**src/rtl/addr8s_pkg.sv**
```systemverilog
// rtl/addr8s_pkg.sv - shared types and helpers for the dual-pass adder scheduler
package addr8s_pkg;

    localparam int OP_W  = 8;
    localparam int SUM_W = 9;

    typedef enum logic [2:0] {
        IDLE = 3'd0,
        P1   = 3'd1,
        P2   = 3'd2,
        CHK  = 3'd3,
        RESP = 3'd4
    } state_e;

    function automatic logic [SUM_W-1:0] sext9(input logic [OP_W-1:0] v);
        return {v[OP_W-1], v};
    endfunction

endpackage

```
**src/rtl/add8s_core.sv**
```systemverilog
// rtl/add8s_core.sv - combinational 8-bit signed adder, 9-bit result
module add8s_core
    import addr8s_pkg::*;
(
    input  logic [OP_W-1:0]  a,
    input  logic [OP_W-1:0]  b,
    output logic [SUM_W-1:0] sum
);

    // Sign extension to 9 bits makes the sum exact for any operand pair.
    assign sum = sext9(a) + sext9(b);

endmodule

```
**src/rtl/addr8s_dmr_sched.sv**
```systemverilog
// rtl/addr8s_dmr_sched.sv - round-robin scheduler running each add twice on one shared adder
module addr8s_dmr_sched
    import addr8s_pkg::*;
#(
    parameter int NREQ      = 4,
    parameter int MAX_RETRY = 2,
    parameter int CNT_W     = 8
) (
    input  logic                     clk,
    input  logic                     rst_n,
    input  logic [NREQ-1:0]          req_valid,
    input  logic [NREQ*OP_W-1:0]     req_a,
    input  logic [NREQ*OP_W-1:0]     req_b,
    output logic [NREQ-1:0]          req_ready,
    output logic                     rsp_valid,
    input  logic                     rsp_ready,
    output logic [$clog2(NREQ)-1:0]  rsp_id,
    output logic [SUM_W-1:0]         rsp_sum,
    output logic                     rsp_err,
    input  logic                     cfg_dual_en,
    input  logic [SUM_W-1:0]         flt_mask,
    output logic [CNT_W-1:0]         mismatch_cnt,
    output logic [CNT_W-1:0]         err_cnt
);

    localparam int IDW = $clog2(NREQ);
    localparam logic [2:0] MAX_R = 3'(MAX_RETRY);
    localparam logic [IDW-1:0] LAST_ID = IDW'(NREQ - 1);

    state_e             state_q, state_d;
    logic [IDW-1:0]     ptr_q, ptr_d;
    logic [IDW-1:0]     id_q, id_d;
    logic [2:0]         retry_q, retry_d;
    logic [OP_W-1:0]    a_q, a_d, b_q, b_d;
    logic [SUM_W-1:0]   s1_q, s1_d, s2_q, s2_d;
    logic [SUM_W-1:0]   sum_q, sum_d;
    logic               err_q, err_d;
    logic [CNT_W-1:0]   mis_q, mis_d, errc_q, errc_d;

    logic [OP_W-1:0]    add_a, add_b;
    logic [SUM_W-1:0]   add_sum;
    logic [NREQ-1:0]    grant;
    logic [IDW-1:0]     gidx;
    logic               found;
    int                 rr_idx;

    // Pass 2 swaps the operands so the two passes exercise different gate paths.
    assign add_a = (state_q == P2) ? b_q : a_q;
    assign add_b = (state_q == P2) ? a_q : b_q;

    add8s_core u_core (
        .a   (add_a),
        .b   (add_b),
        .sum (add_sum)
    );

    always_comb begin
        gidx   = '0;
        found  = 1'b0;
        rr_idx = 0;
        for (int k = 0; k < NREQ; k++) begin
            rr_idx = int'(ptr_q) + k;
            if (rr_idx >= NREQ) begin
                rr_idx = rr_idx - NREQ;
            end
            if (!found && req_valid[rr_idx]) begin
                found = 1'b1;
                gidx  = IDW'(rr_idx);
            end
        end
    end

    always_comb begin
        state_d = state_q;
        ptr_d   = ptr_q;
        id_d    = id_q;
        retry_d = retry_q;
        a_d     = a_q;
        b_d     = b_q;
        s1_d    = s1_q;
        s2_d    = s2_q;
        sum_d   = sum_q;
        err_d   = err_q;
        mis_d   = mis_q;
        errc_d  = errc_q;
        grant   = '0;
        case (state_q)
            IDLE: begin
                if (found) begin
                    grant[gidx] = 1'b1;
                    a_d     = req_a[int'(gidx)*OP_W +: OP_W];
                    b_d     = req_b[int'(gidx)*OP_W +: OP_W];
                    id_d    = gidx;
                    state_d = P1;
                end
            end
            P1: begin
                s1_d = add_sum ^ flt_mask;
                if (cfg_dual_en) begin
                    state_d = P2;
                end else begin
                    sum_d   = add_sum ^ flt_mask;
                    err_d   = 1'b0;
                    state_d = RESP;
                end
            end
            P2: begin
                s2_d    = add_sum;
                state_d = CHK;
            end
            CHK: begin
                if (s1_q == s2_q) begin
                    sum_d   = s1_q;
                    err_d   = 1'b0;
                    state_d = RESP;
                end else begin
                    if (mis_q != '1) begin
                        mis_d = mis_q + 1'b1;
                    end
                    if (retry_q < MAX_R) begin
                        retry_d = retry_q + 3'd1;
                        state_d = P1;
                    end else begin
                        if (errc_q != '1) begin
                            errc_d = errc_q + 1'b1;
                        end
                        sum_d   = s1_q;
                        err_d   = 1'b1;
                        state_d = RESP;
                    end
                end
            end
            RESP: begin
                if (rsp_ready) begin
                    ptr_d   = (id_q == LAST_ID) ? '0 : id_q + 1'b1;
                    retry_d = 3'd0;
                    state_d = IDLE;
                end
            end
            default: state_d = IDLE;
        endcase
    end

    always_ff @(posedge clk or negedge rst_n) begin
        if (!rst_n) begin
            state_q <= IDLE;
            ptr_q   <= '0;
            id_q    <= '0;
            retry_q <= '0;
            a_q     <= '0;
            b_q     <= '0;
            s1_q    <= '0;
            s2_q    <= '0;
            sum_q   <= '0;
            err_q   <= 1'b0;
            mis_q   <= '0;
            errc_q  <= '0;
        end else begin
            state_q <= state_d;
            ptr_q   <= ptr_d;
            id_q    <= id_d;
            retry_q <= retry_d;
            a_q     <= a_d;
            b_q     <= b_d;
            s1_q    <= s1_d;
            s2_q    <= s2_d;
            sum_q   <= sum_d;
            err_q   <= err_d;
            mis_q   <= mis_d;
            errc_q  <= errc_d;
        end
    end

    // The grant is combinational from IDLE, so it is masked while reset is held.
    assign req_ready    = grant & {NREQ{rst_n}};
    assign rsp_valid    = (state_q == RESP);
    assign rsp_id       = id_q;
    assign rsp_sum      = sum_q;
    assign rsp_err      = err_q;
    assign mismatch_cnt = mis_q;
    assign err_cnt      = errc_q;

endmodule

```
**config.mk**
```make
export PLATFORM = ihp-sg13g2
export DESIGN_NAME = addr8s_dmr_sched
export DESIGN_NICKNAME = d
export VERILOG_FILES = /design/src/rtl/addr8s_pkg.sv /design/src/rtl/add8s_core.sv /design/src/rtl/addr8s_dmr_sched.sv
export SDC_FILE = /design/constraint.sdc
export NUM_CORES = 1
export LEC_CHECK = 0
export ABC_AREA = 1
export BUFFER_PORTS_ARGS = -buffer_cell sg13g2_buf_2
export CAP_MARGIN = 10
export CORE_UTILIZATION = 52
export CTS_CLUSTER_DIAMETER = 30
export CTS_CLUSTER_SIZE = 7
export DETAILED_ROUTE_END_ITERATION = 10
export PLACE_DENSITY = 0.8
export SLEW_MARGIN = 20
export SYNTH_ARGS = -nofsm -noshare
export SYNTH_HDL_FRONTEND = slang
export SYNTH_SLANG_ARGS = --single-unit
```
**constraint.sdc**
```tcl
create_clock -name clk -period 2.15 [get_ports clk]
set_clock_uncertainty 0.2 [all_clocks]
set_input_delay 0.215 -clock clk [delete_from_list [all_inputs] [get_ports clk]]
set_output_delay 0.215 -clock clk [all_outputs]
set_load 0.01 [all_outputs]
```
==> out/qor.yml, run 1 <==
num_rows: 30
grt_setup_unrepaired: "yes"
yosysWarnings: 1
totalWireLength_mm: 19.0
grt_pass1_wl_mm: 27.9
antenna_found_initial: 0
min_path_cells: 4
slew-limit-headroom_pct: 87.1
fillers: 533
critPathArrivalTime_ns: 2.18
path_class: "reg -> reg"
nets: 774
antenna_left: 0
post-route-util_pct: 75.9
tap_cells: 0
dpl.hpwl_mm: 11.4
synth_cells: 454
cts_root_buf: "buf_4"
cp_max_fo: 7
setup_slack_ns: -0.0294
synth_cell_types: 31
dieArea_sq_um: 23000
insertion_delay_ns: 0.33
cts-buffers-inserted: 17
grt_pass1_vias: 4175
cp-startpoint: "ptr_q[0]"
io_buffers: 113
end_kind: "flop"
syn_avg_cell_area_sq_um: 15.6
path_clk_slew_ns: 0.03
min_from: "req_a[17]"
cts.path.max_buffers: 2
swShare_pct: 36.4
holdCritPathClass: "in -> reg"
placeableCoreArea_sq_um: 13200
initial_core_util_pct: 53.8
outcome: "complete, but fails checks"
wire_per_inst_microns: 27.0
dieWidth_microns: 152
grt.total_usage_pct: 10.7
routedLengthmetal2_mm: 9.17
violations: "hold timing, fanout limit, setup timing"
cts_tree: "done"
fin_area_sq_um: 9990
setup_violations: 5
drive_gt1_share_pct: 25.1
slew_violations: 0
leakagePower_nw: 292
die_y_microns: 152
power.net_switching_mw: 2.61
maxCapViolCount: 0
synth-seq-cells: 70
hold_slack_ns: -0.00815
p_comb_share_pct: 47.5
wl_metal4_mm: 1.91
final_common_cell: "buf_2"
final.setup.tns_ns: -0.0800
placed_cell_area_sq_um: 8150
drc: 0
holdPathEnd: "a_q[1]"
drv_fanout: 1
r2r_slack_ns: -0.03
yosysSeqAreaShare_pct: 48.4
clkSinkCount: 70
grt_overflow: 0
gp_congestion: 0.598
crit_required_ns: 2.15
hold_viol: 1
ir_worst_vdd_v: 0.0128
fmax_mhz: 459
tightestPinTransition_ns: 0.323
vias: 4221
cp-start-kind: "flop"
io_pins: 114
area_delta_synth_final_pct: 41.0
synth_fp_nets: 535
r2r_end: "b_q[1]"
drt_iter0_markers: 412
fin_crit_ns: 2.18
antennaDiodeCount: 0
htreeDepth: 4
drtPass1Iterations: 4
power_frac_seq_pct: 39.4
p_per_area_nw_per_um2: 717
r2r-start: "ptr_q[0]"
r2r_cells: 15
layout_common_cells: "buf_2 (118), nand2_1 (74), dlygate4sd3_1 (73)"
clkPwrFrac_pct: 13.1
p_int_mw: 4.56
wl_metal3_mm: 7.79
fin_crit_sh_pct: 101
synthesis.area_sq_um: 7090
drt-vias-per-instance: 6.02
grt_max_degree: 17
-- layer usage --
metal	track usage [%]	vias up	share of wire, %
Metal1	-	2047	-
Metal2	26.6	1877	48
Metal3	15.9	276	41
Metal4	1.93	21	10
Metal5	0.0605	-	0.47
-- flip-flops by register name (all words and copies together) (netlist names) --
signal,cells
a_q,8
rsp_err,1
rsp_id,2
err_cnt,8
rsp_sum,9
state_q,3
s1_q,9
retry_q,3
s2_q,9
mismatch_cnt,8
b_q,8
ptr_q,2
-- power groups by stage --
stage / Clock [mW] / Sequential [mW] / Combinational (mW)
5_1_grt: 1.01 / 2.87 / 3.74
4_1_cts: 0.947 / 2.83 / 3.04
3_3_place_gp: 0 / 2.82 / 2.76
3_5_place_dp: 0 / 2.84 / 2.87
2_1_floorplan: 0 / 2.81 / 2.28
6_report: 0.936 / 2.83 / 3.41
-- synthesized netlist by cell type --
cell type	n	share of area [%]
a21oi_1	39	5.0
and2_1	5	0.64
a21oi_2	4	0.82
and3_1	1	0.18
inv_2	3	0.31
nand4_1	2	0.31
nand2_1	75	7.7
xnor2_1	18	3.7
buf_8	5	1.7
nor3_1	6	0.77
nand2b_1	7	0.90
a21o_1	4	0.72
o21ai_1	26	3.3
nand3b_1	1	0.18
dfrbpq_1	70	48
buf_1	6	0.61
nand3_1	10	1.3
inv_4	1	0.15
nor2b_1	8	1.0
nor3_2	1	0.23
nor2_2	10	1.5
buf_2	1	0.13
a22oi_1	18	2.8
xor2_1	23	4.7
nor2_1	34	3.5
inv_1	47	3.6
and2_2	1	0.15
buf_4	1	0.20
mux2_1	8	2.0
a221oi_1	11	2.3
nand2_2	8	1.2
-- cells by family after synthesis --
group	Yosys count	synth area share (%)
DFF	70	48.4
and+or+nand+nor	169	19.6
muxes	8	2.05
AOI/OAI and AO/OA	102	14.9
buffers and inverters	64	6.68
xor gates and xnor gates	41	8.40
-- critical path, cell delays in order, from the launching register on --
cell and delay (ns):
dfrbpq_2 0.23, xor2_1 0.22, nand2_2 0.11, o21ai_1 0.13, nor2_2 0.12, nand3b_1 0.08, nand2_2 0.05, a21oi_2 0.10
buf_4 0.14, nor2_2 0.06, buf_1 0.12, buf_1 0.10, nand2_1 0.05, nand2_1 0.07, a221oi_1 0.16, a21oi_1 0.10
-- metrics by stage --
stage | setup WS [ns] | power, mW | hold WS, ns | cells
finish | -0.0294 | 7.17 | -0.00815 | 701
global route | -0.129 | 7.63 | 0.0210 | 701
CTS | 0.0126 | 6.81 | 0.00447 | 688
detailed placement | 0.132 | 5.71 | 0.0784 | 584
global placement | 0.289 | 5.58 | 0.0722 | 584
floorplan | 0.461 | 5.09 | 0.0588 | 454
-- worst max-delay path by stage --
stage / depth (start not counted) / slack, ns / endpoint
5_1_grt: 12 / -0.13 / req_ready[0]
6_report: 15 / -0.03 / b_q[1]
4_1_cts: 14 / 0.01 / a_q[1]
2_1_floorplan: 13 / 0.46 / req_ready[1]
3_3_place_gp: 14 / 0.29 / a_q[5]
3_5_place_dp: 14 / 0.13 / a_q[6]
-- repair_timing --
action                                  4_1_cts  5_1_grt
hold endpoints to repair                     37        1
pin swaps                                     2        9
gates resized for setup                       4       16
setup buffers                                 3       15
hold buffers                                 74        1
endpoints found under the setup margin        2       18
-- cell type report --
| cell class | instances | area [sq um] | share of cell area (%) |
|---|---|---|---|
| timing repair buffer | 233 | 2590 | 25.9 |
| clock buffer | 17 | 392 | 3.92 |
| clock inverter | 10 | 54.4 | 0.545 |
| inverter | 51 | 298 | 2.98 |
| multi-input combinational | 320 | 3220 | 32.3 |
| sequential | 70 | 3430 | 34.4 |
No activity file was read; power rests on OpenSTA's default activity.
==> run 2: changes to the inputs <==
- CTS_BUF_LIST: default -> sg13g2_buf_8
==> run 2 against run 1 <==
Net effect: the flow finishes with violations (fanout limit); non-clock buffer count shrank 81; register-to-register slack gained 0.13 ns; worst setup slack gained 0.11 ns; hold slack improved by 0.018 ns; critical path depth shrank 2; via count down 17%; fmax rose by 5.4%; first-iteration DRC count shrank 39%; global-route usage is 2.2 points lower; utilization down 9.7 points; count of clock-buffer cells in the layout did not move; wire length shrank 25%; largest cell class unchanged.
==> out/qor.yml, run 2 (same netlist as run 1, synthesis figures left out) <==
insertion_delay_ns: 0.22  # -0.11 ns
grt-busiest-layer: "Metal2"
drive_gt1_share_pct: 26.6  # +1.5 points
gp_congestion: 0.598  # unchanged
totalWireLength_mm: 14.3  # -25%
slew_violations: 0  # unchanged
area_delta_synth_final_pct: 23.1
grt.total_usage_pct: 8.47  # -2.2 points
grt_pass1_vias: 3709  # -11%
cts_tree: "done"
path_clk_slew_ns: 0.03  # about the same
grt_max_degree: 17  # unchanged
antennaDiodeCount: 0  # unchanged
fin_area_sq_um: 8720  # -13%
fin_crit_ns: 2.07  # -0.111 ns
crit_required_ns: 1.74  # -0.41 ns
placed_cell_area_sq_um: 8150  # unchanged
setup_violations: 0  # -5
cp_max_fo: 7  # unchanged
slew-limit-headroom_pct: 87.1  # about the same
cts.path.max_buffers: 2  # unchanged
placeableCoreArea_sq_um: 13200  # unchanged
end_kind: "primary output"
outcome: "complete, but fails checks"
wire_per_inst_microns: 23.0  # -15%
die_y_microns: 152  # unchanged
antenna_left: 0  # unchanged
htreeDepth: 4  # unchanged
drv_fanout: 1  # unchanged
holdCritPathClass: "in -> reg"
drt-vias-per-instance: 5.65  # -6.1%
clkSinkCount: 70  # unchanged
io_buffers: 113  # unchanged
io_pins: 114  # unchanged
critPathArrivalTime_ns: 1.65  # -0.53 ns
drtPass1Iterations: 5  # +1
drt_iter0_markers: 250  # -39%
dieWidth_microns: 152  # unchanged
tap_cells: 0  # unchanged
maxCapViolCount: 0  # unchanged
hold_viol: 0  # -1
final_common_cell: "buf_2"
layout_common_cells: "buf_2 (117), nand2_1 (75), dfrbpq_1 (69)"
path_class: "reg -> out"
r2r_slack_ns: 0.10  # +0.13 ns
dieArea_sq_um: 23000  # unchanged
cts-buffers-inserted: 17  # unchanged
use_metal3_pct: 14.1  # -1.8 points
nets: 693  # -10%
metal2_usage_pct: 20.5  # -6.1 points
violations: "fanout limit"
num_rows: 30  # unchanged
fin_crit_sh_pct: 96.2  # -5.2 points
cp-start-kind: "flop"
fmax_mhz: 483  # +5.4%
drc: 0  # unchanged
grt_pass1_wl_mm: 22.3  # -20%
antenna_found_initial: 0  # unchanged
grt_overflow: 0  # unchanged
tightestPinTransition_ns: 0.323  # +0.0000396 ns
use_metal4_pct: 0.0986  # -1.8 points
vias: 3504  # -17%
cts_root_buf: "buf_8"
initial_core_util_pct: 53.8  # unchanged
dpl.hpwl_mm: 11.4  # unchanged
run 2: path summary, 6_finish.rpt:
check,start,end,cells past startpoint
worst max-delay path,ptr_q[0],req_ready[0],13
worst min-delay path,rsp_ready,state_q[2],3
worst max register to register,ptr_q[0],a_q[7],16
worst min register to register,retry_q[2],retry_q[2],2
max in group asynchronous,rst_n,b_q[2],4
min in group asynchronous,rst_n,err_cnt[1],1
run 2: metrics by stage:
step                      std cells  TNS (ns)  util [%]  hold WS, ns  worst slack [ns]
after global placement          584         0      61.8       0.0722             0.289
after CTS                       615         0      65.8      0.00133           0.00961
final                           620         0      66.2      0.00936            0.0816
after detailed placement        584         0      61.8       0.0784             0.132
after global routing            620   -0.0231      66.2      0.00332           -0.0187
after floorplan                 454         0         -       0.0588             0.461
run 2: final cells by class:
| type | instances | area (sq um) |
|---|---|---|
| fillers | 665 | 4450 |
| clock buffers | 17 | 401 |
| clock inverters | 10 | 54.4 |
| inverters | 51 | 292 |
| multi-input cells | 320 | 3190 |
| repair buffers | 152 | 1350 |
| flip-flops and latches | 70 | 3430 |
run 2: per-layer routing:
layer,wire [microns],share of wire (%)
Metal2,7210,51
Metal4,338,2.4
Metal3,6700,47
Metal5,0,0
run 2: repair_timing:
item	CTS	global route
endpoints found under the setup margin	1	11
hold endpoints to repair	3	1
hold buffers	3	1
pin swaps	0	3
setup buffers	1	4
gates resized for setup	2	4
run 2: critical path, cell delays in order (launching register included):
cell and delay [ns]:
dfrbpq_2 0.21, buf_2 0.12, nand2_1 0.06, o21ai_1 0.09, o21ai_1 0.21, nor2_2 0.10
a21oi_1 0.10, nand2_1 0.08, nand2_2 0.06, inv_2 0.05, nor2_2 0.10, inv_4 0.06
nor3_1 0.08, buf_2 0.11
Power of run 2 is not shown: default switching activity piles up to over one toggle a cycle in this logic, so the estimate is an artifact.
